`src/rtl/mem_pkg.sv`:
```
// Shared memory-access types for the store buffer and its comparators.
// Access size encoding matches the RAM dataType port.
package mem_pkg;

  typedef enum logic [1:0] {
    MEM_WORD = 2'b00,
    MEM_BYTE = 2'b01,
    MEM_HALF = 2'b10
  } mem_type_t;

  localparam int MEM_AW = 32;
  localparam int MEM_DW = 32;

  typedef struct packed {
    logic              valid;
    logic [MEM_AW-1:0] addr;
    logic [MEM_DW-1:0] data;
    mem_type_t         typ;
  } sb_entry_t;

  // Encoding 11 is not a legal size and falls back to word.
  function automatic logic [2:0] type_size(mem_type_t t);
    case (t)
      MEM_BYTE: type_size = 3'd1;
      MEM_HALF: type_size = 3'd2;
      default:  type_size = 3'd4;
    endcase
  endfunction

endpackage

```
`src/rtl/sb_overlap.sv`:
```
// Byte-range comparator between one buffered store and a load.
// Spans wrap modulo 2^AW.
module sb_overlap #(
  parameter int AW = 32
) (
  input  logic [AW-1:0] ent_addr,
  input  logic [1:0]    ent_type,
  input  logic [AW-1:0] ld_addr,
  input  logic [1:0]    ld_type,
  output logic          overlap,
  output logic          exact_cover
);
  import mem_pkg::*;

  logic [2:0]    es;
  logic [2:0]    ls;
  logic [AW-1:0] d_el;
  logic [AW-1:0] d_le;

  assign es   = type_size(mem_type_t'(ent_type));
  assign ls   = type_size(mem_type_t'(ld_type));
  assign d_el = ent_addr - ld_addr;
  assign d_le = ld_addr - ent_addr;

  // Two wrapped spans meet iff either start lies inside the other span.
  assign overlap = (d_el < {{(AW-3){1'b0}}, ls}) ||
                   (d_le < {{(AW-3){1'b0}}, es});

  assign exact_cover = (ent_addr == ld_addr) && (es >= ls);

endmodule

```
`src/rtl/store_buffer.sv`:
```
// FIFO of committed stores draining to the data RAM when loads leave it idle.
// Overlapping loads are forwarded from the youngest entry or stalled.
module store_buffer #(
  parameter int DEPTH         = 4,
  parameter int ADDRESS_WIDTH = 32,
  parameter int DATA_WIDTH    = 32
) (
  input  logic                     clk,
  input  logic                     rst,
  input  logic                     st_valid,
  output logic                     st_ready,
  input  logic [ADDRESS_WIDTH-1:0] st_addr,
  input  logic [DATA_WIDTH-1:0]    st_data,
  input  logic [1:0]               st_type,
  input  logic                     ld_valid,
  input  logic [ADDRESS_WIDTH-1:0] ld_addr,
  input  logic [1:0]               ld_type,
  output logic                     ld_hit,
  output logic                     ld_stall,
  output logic [DATA_WIDTH-1:0]    fwd_data,
  output logic                     ram_WE,
  output logic [ADDRESS_WIDTH-1:0] ram_A,
  output logic [DATA_WIDTH-1:0]    ram_WD,
  output logic [1:0]               ram_dataType,
  output logic [$clog2(DEPTH):0]   count
);
  import mem_pkg::*;

  localparam int PW = $clog2(DEPTH);
  localparam int CW = PW + 1;

  logic [ADDRESS_WIDTH-1:0] addr_q [DEPTH];
  logic [DATA_WIDTH-1:0]    data_q [DEPTH];
  logic [1:0]               type_q [DEPTH];

  logic [DEPTH-1:0] valid_q, valid_d;
  logic [PW-1:0]    head_q, head_d;
  logic [PW-1:0]    tail_q, tail_d;
  logic [CW-1:0]    count_q, count_d;
  logic             half_q, half_d;

  logic [DEPTH-1:0] ovl;
  logic [DEPTH-1:0] cov;
  logic             found;
  logic [PW-1:0]    sel;
  logic             load_act;
  logic             drain;
  logic             enq;
  logic             deq;
  logic             h_half;
  logic             h_byte;

  for (genvar i = 0; i < DEPTH; i++) begin : g_ovl
    sb_overlap #(.AW(ADDRESS_WIDTH)) u_ovl (
      .ent_addr    (addr_q[i]),
      .ent_type    (type_q[i]),
      .ld_addr     (ld_addr),
      .ld_type     (ld_type),
      .overlap     (ovl[i]),
      .exact_cover (cov[i])
    );
  end

  // Youngest first: scan from tail-1 back toward head.
  always_comb begin
    logic [PW-1:0] idx;
    found = 1'b0;
    sel   = '0;
    idx   = '0;
    for (int k = 1; k <= DEPTH; k++) begin
      idx = tail_q - PW'(k);
      if (!found && valid_q[idx] && ovl[idx]) begin
        found = 1'b1;
        sel   = idx;
      end
    end
  end

  assign load_act = ld_valid && !st_valid;
  assign ld_hit   = load_act && found && cov[sel];
  assign ld_stall = load_act && found && !cov[sel];
  assign st_ready = count_q < CW'(DEPTH);
  assign count    = count_q;

  assign h_half = type_q[head_q] == MEM_HALF;
  assign h_byte = type_q[head_q] == MEM_BYTE;
  assign drain  = (count_q != '0) && !(load_act && !found);
  assign deq    = drain && !(h_half && !half_q);
  assign enq    = st_valid && st_ready;

  always_comb begin
    fwd_data = '0;
    if (ld_hit) begin
      unique case (1'b1)
        ld_type == MEM_BYTE: fwd_data[7:0]  = data_q[sel][7:0];
        ld_type == MEM_HALF: fwd_data[15:0] = data_q[sel][15:0];
        default:             fwd_data       = data_q[sel];
      endcase
    end
  end

  always_comb begin
    ram_WE       = 1'b0;
    ram_A        = ld_addr;
    ram_dataType = ld_type;
    ram_WD       = '0;
    if (drain) begin
      ram_WE = 1'b1;
      ram_A  = addr_q[head_q];
      unique case (1'b1)
        h_byte: begin
          ram_dataType = MEM_BYTE;
          ram_WD[7:0]  = data_q[head_q][7:0];
        end
        h_half: begin
          // The RAM has no halfword write; emit two byte writes.
          ram_dataType = MEM_BYTE;
          if (half_q) begin
            ram_A       = addr_q[head_q] + ADDRESS_WIDTH'(1);
            ram_WD[7:0] = data_q[head_q][15:8];
          end else begin
            ram_WD[7:0] = data_q[head_q][7:0];
          end
        end
        default: begin
          ram_dataType = MEM_WORD;
          ram_WD       = data_q[head_q];
        end
      endcase
    end
  end

  always_comb begin
    valid_d = valid_q;
    head_d  = head_q;
    tail_d  = tail_q;
    count_d = count_q;
    half_d  = half_q;
    if (drain && h_half) half_d = !half_q;
    if (deq) begin
      valid_d[head_q] = 1'b0;
      head_d          = head_q + PW'(1);
    end
    if (enq) begin
      valid_d[tail_q] = 1'b1;
      tail_d          = tail_q + PW'(1);
    end
    if (enq && !deq) count_d = count_q + CW'(1);
    if (deq && !enq) count_d = count_q - CW'(1);
  end

  always_ff @(posedge clk) begin
    if (rst) begin
      valid_q <= '0;
      head_q  <= '0;
      tail_q  <= '0;
      count_q <= '0;
      half_q  <= 1'b0;
    end else begin
      valid_q <= valid_d;
      head_q  <= head_d;
      tail_q  <= tail_d;
      count_q <= count_d;
      half_q  <= half_d;
    end
  end

  always_ff @(posedge clk) begin
    if (enq) begin
      addr_q[tail_q] <= st_addr;
      data_q[tail_q] <= st_data;
      type_q[tail_q] <= st_type;
    end
  end

endmodule

```
`config.mk`:
```
export PLATFORM = ihp-sg13g2
export DESIGN_NAME = store_buffer
export DESIGN_NICKNAME = d
export VERILOG_FILES = /design/src/rtl/mem_pkg.sv /design/src/rtl/sb_overlap.sv /design/src/rtl/store_buffer.sv
export SDC_FILE = /design/constraint.sdc
export NUM_CORES = 1
export LEC_CHECK = 0
export BUFFER_PORTS_ARGS = -buffer_cell sg13g2_buf_2
export CAP_MARGIN = 40
export CORE_UTILIZATION = 65
export DETAILED_ROUTE_END_ITERATION = 6
export PLACE_DENSITY = 0.84
export RECOVER_POWER = 100
export SETUP_SLACK_MARGIN = 0.1
export SLEW_MARGIN = 20
export SYNTH_ARGS = -nofsm -noshare
export SYNTH_HDL_FRONTEND = slang
export SYNTH_SLANG_ARGS = --single-unit
export TNS_END_PERCENT = 5
```
`constraint.sdc`:
```
create_clock -name clk -period 3.95 [get_ports clk]
set_clock_uncertainty 0.2 [all_clocks]
set_input_delay 0.1975 -clock clk [delete_from_list [all_inputs] [get_ports clk]]
set_output_delay 0.1975 -clock clk [all_outputs]
set_load 0.05 [all_outputs]
```
After elaboration in Yosys (flattened, before gate mapping). Memories as Yosys holds them, arrays and structs flattened. A register that Yosys moved wholly into a read port is not among the register bits. Cells that the tools add are included.

Add/sub/neg operators: 16. Multiplexer cells: 60. Bitwise operators: 3. Eq/ne operators: 16. Reduce and logical (&&, ||, !) cells: 44. $lt $le $gt $ge: 21.

Operator list (count): 32-bit by 3-bit less-than comparator with 1-bit output (8); 32-bit subtractor (8); 32-bit two-way mux (5); 32-bit equality test (4); 32-bit by 1-bit adder with 32-bit output, second input constant (1); 3-bit case mux with 2 select lines (5); 1-bit logical AND (25); 24-bit two-way mux (1); 8-bit two-way mux (3); 2-bit two-way mux (11); 1-bit two-way mux (19); 1-bit binary-select mux with 2-bit select (9); 2-bit by 3-bit less-than comparator with 1-bit output, second input constant (6); 16-bit two-way mux (1); 2-bit by 1-bit equality test with 1-bit output, second input constant (6); 2-bit equality test, second input constant (6); 3-bit >= comparator (4); 1-bit zero test (11); 4-bit two-way mux (2); 3-bit two-way mux (2); 2-bit by 1-bit adder with 2-bit output, second input constant (2); 4-bit bitwise AND (1); 1-bit demux with 2-bit select (2); 2-bit by 1-bit >= comparator with 1-bit output, second input constant (2); other kinds (11) (16).

Memory bits (writable): 264. Logic and storage cells: 168. Memories: 3. Bits of input ports: 104. Output and inout bits: 105. Bits in registers: 12.

Memories: addr_q (depth 4, width 32, rd ports 5, clocked after Yosys merged registers in 1, write ports 1, RTL line store_buffer.sv:32) `logic [ADDRESS_WIDTH-1:0] addr_q [DEPTH];`; data_q (depth 4, width 32, rd ports 2, clocked after Yosys merged registers in 1, write ports 1, RTL line store_buffer.sv:33) `logic [DATA_WIDTH-1:0] data_q [DEPTH];`; type_q (depth 4, width 2, rd ports 5, clocked after Yosys merged registers in 1, write ports 1, RTL line store_buffer.sv:34) `logic [1:0] type_q [DEPTH];`.

Longest topological paths before layout. Gate-level depths: netlist of run 1. An unclocked memory read counts as a cell.

Depth after elaboration: 30. Mapped depth: 28.

Modules after synthesis. A second synthesis of run 1 with hierarchy kept.

Cell total of the unflattened synthesis: 4490. Area total of the unflattened synthesis: 60479.9 sq um.

Modules (own cells, without submodules): sb_overlap (area an instance 8499.7 sq um, times used 4, cells an instance 851); store_buffer (area an instance 26481.1 sq um, times used 1, cells an instance 1086).

Least setup slack after synthesis of run 1. Ideal clock, no wire load.

Path type: in2out. Start: input port ld_addr[4]. End: output port fwd_data[16]. Slack: 0.255 ns. Arrival time: 3.298 ns. Data required time: 3.553 ns. Cell stages on the path: 26. Path buffers: 8. Path through: buf_8 > nand2b_1 > buf_2 > a21oi_1 > or2_1 > buf_1 > a221oi_1 > buf_2 > nand3b_1 > a221oi_1 > mux2_1 > nor4_1 > nand4_1 > or4_1 > a21o_1 > buf_4 > nand3_1 > o21ai_1 > nor3_2 > buf_8 > mux2_2 > buf_8 > mux4_1 > nand3_1 > buf_8 > nor2b_1.

Word-level cells in the longest chain between the ends: 23. Elaborated cells between the ends (all ways): 61. Those cells by class: 8 x add/sub; 8 x order compare; 4 x eq/ne; 20 x mux; 20 x reduce/logical; 1 x memory.

RTL lines: start, declared (RTL line store_buffer.sv:16) `input logic [ADDRESS_WIDTH-1:0] ld_addr,`; 32-bit subtractor, on equally long branches (RTL line sb_overlap.sv:22, sb_overlap.sv:23); 32-bit by 3-bit less-than comparator with 1-bit output, on equally long branches (RTL line sb_overlap.sv:26, sb_overlap.sv:27); 1-bit logical OR (RTL line sb_overlap.sv:26) `assign overlap = (d_el < {{(AW-3){1'b0}}, ls}) ||`; 1-bit binary-select mux with 2-bit select (RTL line store_buffer.sv:72) `if (!found && valid_q[idx] && ovl[idx]) begin`; 1-bit two-way mux (not written as such) (RTL line store_buffer.sv:72); 1-bit logical AND (RTL line store_buffer.sv:72); 1-bit two-way mux (RTL line store_buffer.sv:72); 1-bit zero test (RTL line store_buffer.sv:72); [6 not listed]; 1-bit two-way mux (RTL line store_buffer.sv:72); 1-bit zero test (RTL line store_buffer.sv:72); 1-bit logical AND (2 in a row) (RTL line store_buffer.sv:72); 2-bit two-way mux (RTL line store_buffer.sv:72); 1-bit binary-select mux with 2-bit select (RTL line store_buffer.sv:80) `assign ld_hit = load_act && found && cov[sel];`; 1-bit two-way mux (not written as such) (RTL line store_buffer.sv:80); 1-bit logical AND (RTL line store_buffer.sv:80); 32-bit two-way mux * (RTL line store_buffer.sv:93) `if (ld_hit) begin`; end, declared (RTL line store_buffer.sv:20) `output logic [DATA_WIDTH-1:0] fwd_data,`.

Every way passes the cells marked *; elsewhere a longest branch is shown, timed or not. The select of a mux whose other input is x is not followed.

==> reports/qor.txt, run 1 <==
Status: finished, violations left
Failing checks: DRC, setup timing
Half-perimeter wire length after placement: 166000 um
HP Class: flip-flop to flip-flop
Register Area: 0.0137 mm^2
Area taken by multi-input logic gates: 0.0438 mm^2
Diode count: 0
Total GRT Usage: 22.6%
Cell-internal power: 13.0 mW
Die area: 0.123 mm^2
Placed Cells: 5737
Layout cell share with drive strength beyond 1: 12.0%
Peak VDD IR: 8.20 mV
Initial Util: 65.4%
Critical Path Max Stage Delay: 240 ps
Post-Syn Area: 0.0646 mm^2
Post-Syn Instances: 4823
Ys Warns: 1
Final Cycle Share: 121%
Main area contributors after synthesis: dfrbpq_1, mux2_1, mux4_1
Clk buf depth: 3
Crit end category: output port
WP data arrival: 4370 ps
Slowest stage cell, crit path: nand4_1
Kind of critical path: flip-flop to output port
Final Worst Setup Slack: -822 ps
CTS Root Cell: buf_16
Worst R2R Setup Slack: -410 ps
Pwr Density: 305 mW/mm^2
Delay-heaviest family, CP: simple AND/OR/NAND/NOR gates
Remaining antenna violation count: 0
Post-synth top area share: 21.1%
Tap Count: 0
Slew Viols, Final: 0
Total CTS buffers: 44
Synth unique cells: 41
Crit path top cell by count: buf_8
Routed WL: 231000 um
Fillers: 4036
Final #Nets: 6046
Total power: 23.5 mW
Logic pwr share: 60.0%
Slew headroom: 79.4%
CTS tree: done
DR pass1 iterations: 7
Count leader, synth: nand2_1
Post-synth top cells: nand2_1, o21ai_1, mux2_1, nor2_1, buf_1
Pre-CTS setup slack: -452 ps
Crit path cell chain: nand2b_1 > a221oi_1 > buf_1 > or4_1 > a21oi_2 > o21ai_1 > nand4_1 > a221oi_1 > xor2_1 > and4_1 > a22oi_1 > buf_2 > nand2_1 > o21ai_1 > nor3_2 > nand3b_1 > nor3_2 > buf_8 > buf_8 > buf_4 > mux2_1 > mux4_1 > nor2b_2 > buf_8
Synth Area per Inst: 13.4 um^2
Max-fanout violation count: 0
Boundary pin count: 209
RePlAce Congestion: 0.680
TNS Setup: -71110 ps
Routed WL per cell: 38.9 um
Worst-Margin Slew: 518 ps
Final Hold Vio Count: 0
Final Instance Count excl. Fillers: 5946
Max FO, Critical Path: 6
H-Tree Depth: 3
Switching Fraction: 44.7%
Core footprint: 0.0988 mm^2
Die Span Y: 350 um
Tmin final: 4770 ps
Clk network pwr share: 12.3%
Clk Latency, worst-skew pair: 320 ps
Synth-to-Final Area Change: 19.3%
Vias in the first global route: 40.1k
Primary FF master, synth: dfrbpq_1
Iteration-0 DRC count of the detailed router: 6369
DR vias: 45.5k
Row Count: 83
Clk pin slew, worst setup/hold paths: 20 ps
CTS sink cnt: 278
Total grt overflow: 0
RSZ-0062 raised after global routing: true
Avg Vias per Cell: 7.65
Cell taking the most area after synthesis: dfrbpq_1
Seq/Total Area, Yosys: 21.1%
Startpoint Class: flip-flop
Port Buffer Count: 208
Largest net degree at the start of global routing: 9
# DRC: 13
Sw Pwr: 10.5 mW
Bufs and invs on worst path: 6
Peak Freq: 210 MHz
Initial antenna violation count: 0
Sequential fraction of design power: 27.7%
Setup violations, final: 113
Critical Path RT: 3550 ps
Global-route wire length before repair: 316000 um
Max-cap check violation count: 0
Flops & latches, synth: 278
Leak: 1980 nW
Die X: 350 um
[logic make-up (layout without fill, tap and decap cells)]
kind of cell | count (synthesis) | in the layout | synth area share, %
buffers and inverters | 793 | 1639 | 11.8
DFF | 278 | 278 | 21.1
and+or+nand+nor | 1954 | 1954 | 27.5
xor gates and xnor gates | 326 | 326 | 7.33
AOI/OAI and AO/OA | 1002 | 1002 | 16.0
muxes | 469 | 469 | 16.2
other | 1 | 278 | 0.0112
[power by group through the flow]
stage	sequential, mW	clock [mW]	combinational, mW
2_1_floorplan	5.58	0	9.42
3_3_place_gp	6.23	0	12.2
3_5_place_dp	6.32	0	12.5
4_1_cts	6.34	2.79	13.0
5_1_grt	6.57	2.95	14.8
6_report	6.52	2.89	14.1
[final timing paths]
check,from,endpoint,cells after the start
setup reg to reg,addr_q[2][15],valid_q[2],23
hold reg to reg,addr_q[0][31],addr_q[0][31],1
hold / removal,addr_q[0][31],addr_q[0][31],1
setup / recovery,addr_q[0][0],fwd_data[8],24
[layout by cell type, fill, tap and decap left out, types with 83 or more instances in the layout]
cell type  Yosys  final
mux4_1        99     99
buf_1        313    897
mux2_1       369    367
a21o_1        84     83
buf_8         68    128
xor2_1       129    129
nor3_1       116    115
and2_1        91     89
nand3_1      144    144
buf_4         73    102
dfrbpq_1     278    254
buf_2        186    241
nor2_1       335    328
nand4_1       97     97
xnor2_1      197    197
a21oi_1      305    290
inv_1        147    146
a221oi_1     149    149
o21ai_1      397    397
nand2_1      403    401
nand2b_1     227    224
nor2b_1      202    159
tiehi          1    278
[layout make-up]
class	instances	share of cell area, %
tie	278	2.62
clock buffer	49	2.89
sequential	278	17.7
inverter	149	1.06
clock inverter	1	0.00942
multi-input combinational	3751	56.8
timing repair buffer	1440	18.8
[sequential cells by signal (all words and copies together), names as in the netlist, named ones only]
name	cells
addr_q	128
data_q	128
type_q	8
valid_q	4
count	3
head_q	2
tail_q	2
half_q	1
[layer usage]
layer,global-route usage (%),routed length [um],part of all wire (%),vias to the layer above
Metal2,53.1,90400,39,20600
Metal3,30.5,86000,37,5394
Metal1,-,-,-,19100
Metal4,9.47,52100,23,356
Metal5,0.341,2820,1.2,-
[per-stage QoR]
step	instance area (um^2)	hold slack [ps]	utilization (%)
final	77000	143	78.0
after global routing	77000	142	78.0
after CTS	75700	50.3	76.7
after detailed placement	71000	98.5	71.9
after global placement	71000	98.4	71.9
after floorplan	66600	81.9	-
[repair_timing]
| action | 4_1_cts | 5_1_grt |
|---|---|---|
| setup buffers | 41 | 51 |
| pin swaps | 52 | 66 |
| resized for setup | 185 | 143 |
| hold buffers | 67 | 0 |
| setup endpoints to repair | 113 | 113 |
| hold endpoints to repair | 268 | 0 |
Note: power is estimated with default switching activity, not from simulation.
==> inputs of run 2 (changes only) <==
--- a/config.mk
+++ b/config.mk
@@ -5,9 +5,10 @@
 export SDC_FILE = /design/constraint.sdc
 export NUM_CORES = 1
 export LEC_CHECK = 0
+export ABC_AREA = 1
 export BUFFER_PORTS_ARGS = -buffer_cell sg13g2_buf_2
 export CAP_MARGIN = 40
-export CORE_UTILIZATION = 65
+export CORE_UTILIZATION = 64
 export DETAILED_ROUTE_END_ITERATION = 6
 export PLACE_DENSITY = 0.84
 export RECOVER_POWER = 100
==> reports/qor.txt, run 2 <==
Status: finished, violations left
Failing checks: setup timing
Pre-CTS setup slack: -114 ps
Final Cycle Share: 104%
HP Class: primary input to flip-flop
Logic pwr share: 59.0%
Crit end category: output port
Sw Pwr: 10.4 mW
Count leader, synth: nand2_1
Critical Path RT: 3550 ps
Worst R2R Setup Slack: 570 ps
Peak Freq: 242 MHz
Initial Util: 64.4%
Post-Syn Area: 0.0576 mm^2
Tmin final: 4120 ps
WP data arrival: 3730 ps
Commonest non-fill, non-tap cell in the layout: nand2_1
Placed Cells: 5842
RR Endpoint: count[2]
Switching Fraction: 46.4%
Setup violations, final: 26
CTS tree: done
Die area: 0.112 mm^2
Critical Path Max Stage Delay: 230 ps
Iteration-0 DRC count of the detailed router: 4131
Final Instance Count excl. Fillers: 6226
Core footprint: 0.0894 mm^2
Routed WL per cell: 27.6 um
Cell-internal power: 12.0 mW
DR vias: 40.1k
Tap Count: 0
Worst-Margin Slew: 657 ps
DR pass1 iterations: 5
Port Buffer Count: 208
Max-fanout violation count: 0
Synth unique cells: 39
Synth Area per Inst: 10.8 um^2
Die X: 335 um
CTS sink cnt: 278
Layout cell share with drive strength beyond 1: 19.2%
Post-synth top cells: nand2_1, o21ai_1, inv_1, nor2_1, a21oi_1
Ys Warns: 1
Routed WL: 172000 um
Post-synth top area share: 23.6%
Synth-to-Final Area Change: 18.1%
H-Tree Depth: 3
Max-cap check violation count: 0
Total GRT Usage: 18.5%
Vias in the first global route: 34.7k
Final #Nets: 6325
Slew headroom: 73.8%
Seq/Total Area, Yosys: 23.6%
Worst Reg-to-Reg Cells: 30
Largest registers: addr_q x128, data_q x128, type_q x8
CTS Root Cell: buf_16
Total grt overflow: 0
Clk pin slew, worst setup/hold paths: 30 ps
Primary FF master, synth: dfrbpq_1
RSZ-0062 raised after global routing: true
Kind of critical path: flip-flop to output port
Initial antenna violation count: 0
Diode count: 0
Main area contributors after synthesis: dfrbpq_1, nand2_1, o21ai_1
Worst Setup EP: fwd_data[23]
Total CTS buffers: 44
Avg Vias per Cell: 6.44
Most frequent cells in the layout: nand2_1, o21ai_1, inv_1
Pwr Density: 329 mW/mm^2
Leak: 1770 nW
Clk buf depth: 3
Flops & latches, synth: 278
Fillers: 4271
# DRC: 0
TNS Setup: -2230 ps
Core Util, Final: 76.1%
Startpoint Class: flip-flop
Remaining antenna violation count: 0
Max FO, Critical Path: 8
Largest net degree at the start of global routing: 9
Post-Syn Instances: 5316
Half-perimeter wire length after placement: 135000 um
Crit path top cell by count: nand2_2
Boundary pin count: 209
Peak VDD IR: 14.3 mV
Worst r2r src: addr_q[1][10]
Setup crit start: addr_q[1][10]
Final Worst Setup Slack: -174 ps
Slew Viols, Final: 0
Sequential fraction of design power: 28.9%
Die Span Y: 335 um
RePlAce Congestion: 0.660
Cell taking the most area after synthesis: dfrbpq_1
Global-route wire length before repair: 243000 um
Clk network pwr share: 12.2%
Final Hold Vio Count: 0
Slowest stage cell, crit path: xnor2_1
Row Count: 79
Clk Latency, worst-skew pair: 280 ps
-- run 2: changes by cell type after synthesis, sizes merged, moves of 106 or more --
cell and change:
nand2 +1211, inv +514, buf -365, mux2 -362
nor2 +307, o21ai +202, nor2b -170, nand2b -154
a21oi +126, a221oi -126, xor2 -108, nor4 -106
-- run 2: layout make-up --
class                      instances  area (um^2)  area share (%)
clock buffer                      49         2220            3.27
clock inverter                     2         10.9          0.0160
inverter                         663         4000            5.88
multi-input combinational       4094        37300            54.9
sequential                       278        13700            20.1
tie                              278         2020            2.96
timing repair buffer             862         8760            12.9
-- run 2: worst min path at each step --
stage	startpoint	endpoint	slack, ps	depth (start not counted)
after floorplan	data_q[1][0]	data_q[1][0]	70	2
after global placement	data_q[1][3]	data_q[1][3]	80	2
after detailed placement	data_q[1][1]	data_q[1][1]	80	2
after CTS	st_addr[13]	addr_q[3][13]	5	3
after global routing	st_addr[13]	addr_q[3][13]	4	3
final	st_addr[13]	addr_q[3][13]	30	3
-- run 2: per-stage QoR --
step / hold slack, ps / cell area, um^2 / power [mW]
after floorplan: 67.9 / 59600 / 14.8
after global placement: 78.2 / 60600 / 17.6
after detailed placement: 82.4 / 60600 / 17.8
after CTS: 4.93 / 65800 / 21.1
after global routing: 3.67 / 68100 / 23.5
final: 34.3 / 68100 / 22.4
-- run 2: power groups by stage --
stage          combinational (mW)  clock [mW]  sequential [mW]
5_1_grt                      14.2        2.82             6.56
6_report                     13.2        2.73             6.47
3_5_place_dp                 11.5           0             6.40
3_3_place_gp                 11.3           0             6.37
2_1_floorplan                8.89           0             5.91
4_1_cts                      12.0        2.72             6.41
-- run 2: cell families after synthesis --
| kind of cell | count (synthesis) | synth area share, % |
|---|---|---|
| AOI/OAI and AO/OA | 1129 | 18.4 |
| xor gates and xnor gates | 229 | 5.77 |
| buffers and inverters | 943 | 13.2 |
| DFF | 278 | 23.6 |
| muxes | 8 | 0.252 |
| other | 1 | 0.0126 |
| and+or+nand+nor | 2728 | 38.8 |
-- run 2: timing repair --
| action | in CTS | in global routing |
|---|---|---|
| cloned | 0 | 0 |
| endpoints found under the setup margin | 99 | 101 |
| gates resized for setup | 203 | 292 |
| pin swaps | 110 | 156 |
| hold buffers | 62 | 0 |
| setup buffers | 154 | 117 |
| endpoints found under the hold margin | 224 | 0 |
-- run 2: worst max-delay path: cells and delay by family, from the launching register on --
kind / cells / cell delay, ps
xor+xnor: 1 / 230
buf+inv: 6 / 650
simple gates: 25 / 2370
flops: 1 / 200
-- run 2: layer usage --
| metal | global-route usage, % | vias to the layer above | routed length [um] | share of wire [%] |
|---|---|---|---|---|
| Metal2 | 45.3 | 18000 | 75300 | 44 |
| Metal3 | 26.1 | 3494 | 66000 | 38 |
| Metal5 | 0.367 | - | 1960 | 1.1 |
| Metal1 | - | 18500 | - | - |
| Metal4 | 4.46 | 139 | 28300 | 16 |
==> inputs of run 3 (changes only) <==
--- a/config.mk
+++ b/config.mk
@@ -5,12 +5,12 @@
 export SDC_FILE = /design/constraint.sdc
 export NUM_CORES = 1
 export LEC_CHECK = 0
-export ABC_AREA = 1
-export BUFFER_PORTS_ARGS = -buffer_cell sg13g2_buf_2
+export ABC_AREA = 0
 export CAP_MARGIN = 40
-export CORE_UTILIZATION = 64
+export CORE_UTILIZATION = 65
 export DETAILED_ROUTE_END_ITERATION = 6
-export PLACE_DENSITY = 0.84
+export DONT_BUFFER_PORTS = 1
+export PLACE_DENSITY = 0.82
 export RECOVER_POWER = 100
 export SETUP_SLACK_MARGIN = 0.1
 export SLEW_MARGIN = 20
==> reports/qor.txt, run 3 (same netlist as run 1, synthesis figures left out) <==
Status: finished, violations left
Failing checks: setup timing
Hold WS: 120 ps
Synth-to-Final Area Change: 12.7%
Peak VDD IR: 7.29 mV
Peak Freq: 220 MHz
Worst r2r src: addr_q[2][19]
Leak: 2170 nW
Area taken by multi-input logic gates: 0.0441 mm^2
Worst R2R Setup Slack: -210 ps
RePlAce Congestion: 0.684
Kind of critical path: flip-flop to output port
Remaining antenna violation count: 0
Final #Nets: 5508
Critical Path Max Stage Delay: 310 ps
Core footprint: 0.0988 mm^2
Total CTS buffers: 44
Vias in the first global route: 36.9k
Final Hold Vio Count: 0
Setup crit start: addr_q[2][19]
Core Util, Final: 73.6%
Row Count: 83
Final Worst Setup Slack: -591 ps
Layout cell share with drive strength beyond 1: 10.5%
Placement Cell Area: 0.0660 mm^2
Initial antenna violation count: 0
# DRC: 0
Critical Path RT: 3550 ps
CTS tree: done
Placed Cells: 5042
Pwr Density: 313 mW/mm^2
Avg Vias per Cell: 7.76
Most frequent cells in the layout: buf_1, nand2_1, o21ai_1
Initial Util: 65.4%
Routed WL: 208000 um
Tap Count: 0
Crit path cell chain: xor2_1 > buf_1 > nor2_1 > nand2_1 > nor4_1 > o21ai_1 > nand3_1 > nand3b_1 > o21ai_1 > and4_1 > nand4_1 > a21o_2 > buf_1 > nor2_2 > o21ai_1 > a22oi_1 > nand2b_2 > mux4_1 > nand3_1 > buf_8 > buf_16 > nor2b_2 > buf_8
Max-cap check violation count: 0
Routed wl Metal4: 38600 um
WP data arrival: 4140 ps
Total grt overflow: 0
Die area: 0.123 mm^2
Port Buffer Count: 0
Register Area: 0.0137 mm^2
Metal2 wire length: 86300 um
Slew headroom: 75.7%
Max-fanout violation count: 0
Clk buf depth: 3
DR pass1 iterations: 6
Total power: 22.8 mW
Delay-heaviest family, CP: simple AND/OR/NAND/NOR gates
Tmin final: 4540 ps
CTS Root Cell: buf_16
RSZ-0062 raised after global routing: true
Max FO, Critical Path: 8
Metal3 WL post-DR: 81400 um
Global-route wire length before repair: 290000 um
Startpoint Class: flip-flop
Die Span Y: 350 um
Commonest non-fill, non-tap cell in the layout: buf_1
Hold Startpoint: valid_q[2]
H-Tree Depth: 3
Final Instance Count excl. Fillers: 5408
Crit end category: output port
Crit path top cell by count: o21ai_1
Largest net degree at the start of global routing: 33
Layout Cell Area excl Fill: 0.0727 mm^2
Worst-Margin Slew: 608 ps
Setup violations, final: 112
Boundary pin count: 209
Largest registers: addr_q x128, data_q x128, type_q x8
TNS Setup: -44540 ps
Die X: 350 um
Clk Latency, worst-skew pair: 290 ps
Total GRT Usage: 20.5%
Diode count: 0
Half-perimeter wire length after placement: 150000 um
Fillers: 4381
CTS sink cnt: 278
Routed WL per cell: 38.5 um
Clk pin slew, worst setup/hold paths: 30 ps
Final Cycle Share: 115%
DR vias: 42.0k
Slew Viols, Final: 0
Bufs and invs on worst path: 5
Slowest stage cell, crit path: dfrbpq_1
Iteration-0 DRC count of the detailed router: 5443
Pre-CTS setup slack: -387 ps
HP Class: flip-flop to flip-flop
[run 3: cell count changes in the layout (fill, tap and decap cells not counted), moves of 126 or more]
cell      delta
nand2_1    -903
inv_1      -405
mux2_1     +359
nand2_2    -308
nor2_2     -231
o21ai_1    -202
nand2b_1   +166
a21oi_1    -148
nor2b_1    +127
a221oi_1   +126
[run 3: worst paths after layout]
kind / endpoint / cells past startpoint
worst max-delay path: fwd_data[22] / 23
worst min-delay path: valid_q[2] / 2
worst max register to register: flip-flop / 23
worst min register to register: valid_q[2] / 2
[run 3: where the power goes]
part	internal (mW)	switching, mW	total [mW]
sequential	5.31	1.18	6.48
combinational	5.72	7.72	13.4
clock	1.81	1.05	2.86
[run 3: repair_timing]
item,CTS,global route
setup buffers,202,42
hold buffers,70,0
setup endpoints to repair,113,113
gates resized for setup,212,74
endpoints found under the hold margin,278,0
pin swaps,171,66
[run 3: layer usage]
| layer | up-vias | part of all wire [%] | GRT usage, % |
|---|---|---|---|
| Metal5 | - | 0.85 | 0.148 |
| Metal4 | 269 | 19 | 6.36 |
| Metal3 | 4347 | 39 | 29.2 |
| Metal2 | 19300 | 41 | 49.0 |
| Metal1 | 18000 | - | - |
[run 3: worst register-to-register path: cells and delay by family, from the launching register on]
kind / cells / stage delay, ps
simple gates: 10 / 1520
compound gates: 5 / 900
buf+inv: 5 / 650
flops: 1 / 310
xor+xnor: 2 / 280
mux: 1 / 150
[run 3: cell type report]
cell class,count,area share (%)
clock inverter,1,0.00998
tie,278,2.77
inverter,149,1.12
multi-input combinational,3751,60.6
clock buffer,49,3.06
timing repair buffer,902,13.6
sequential,278,18.8
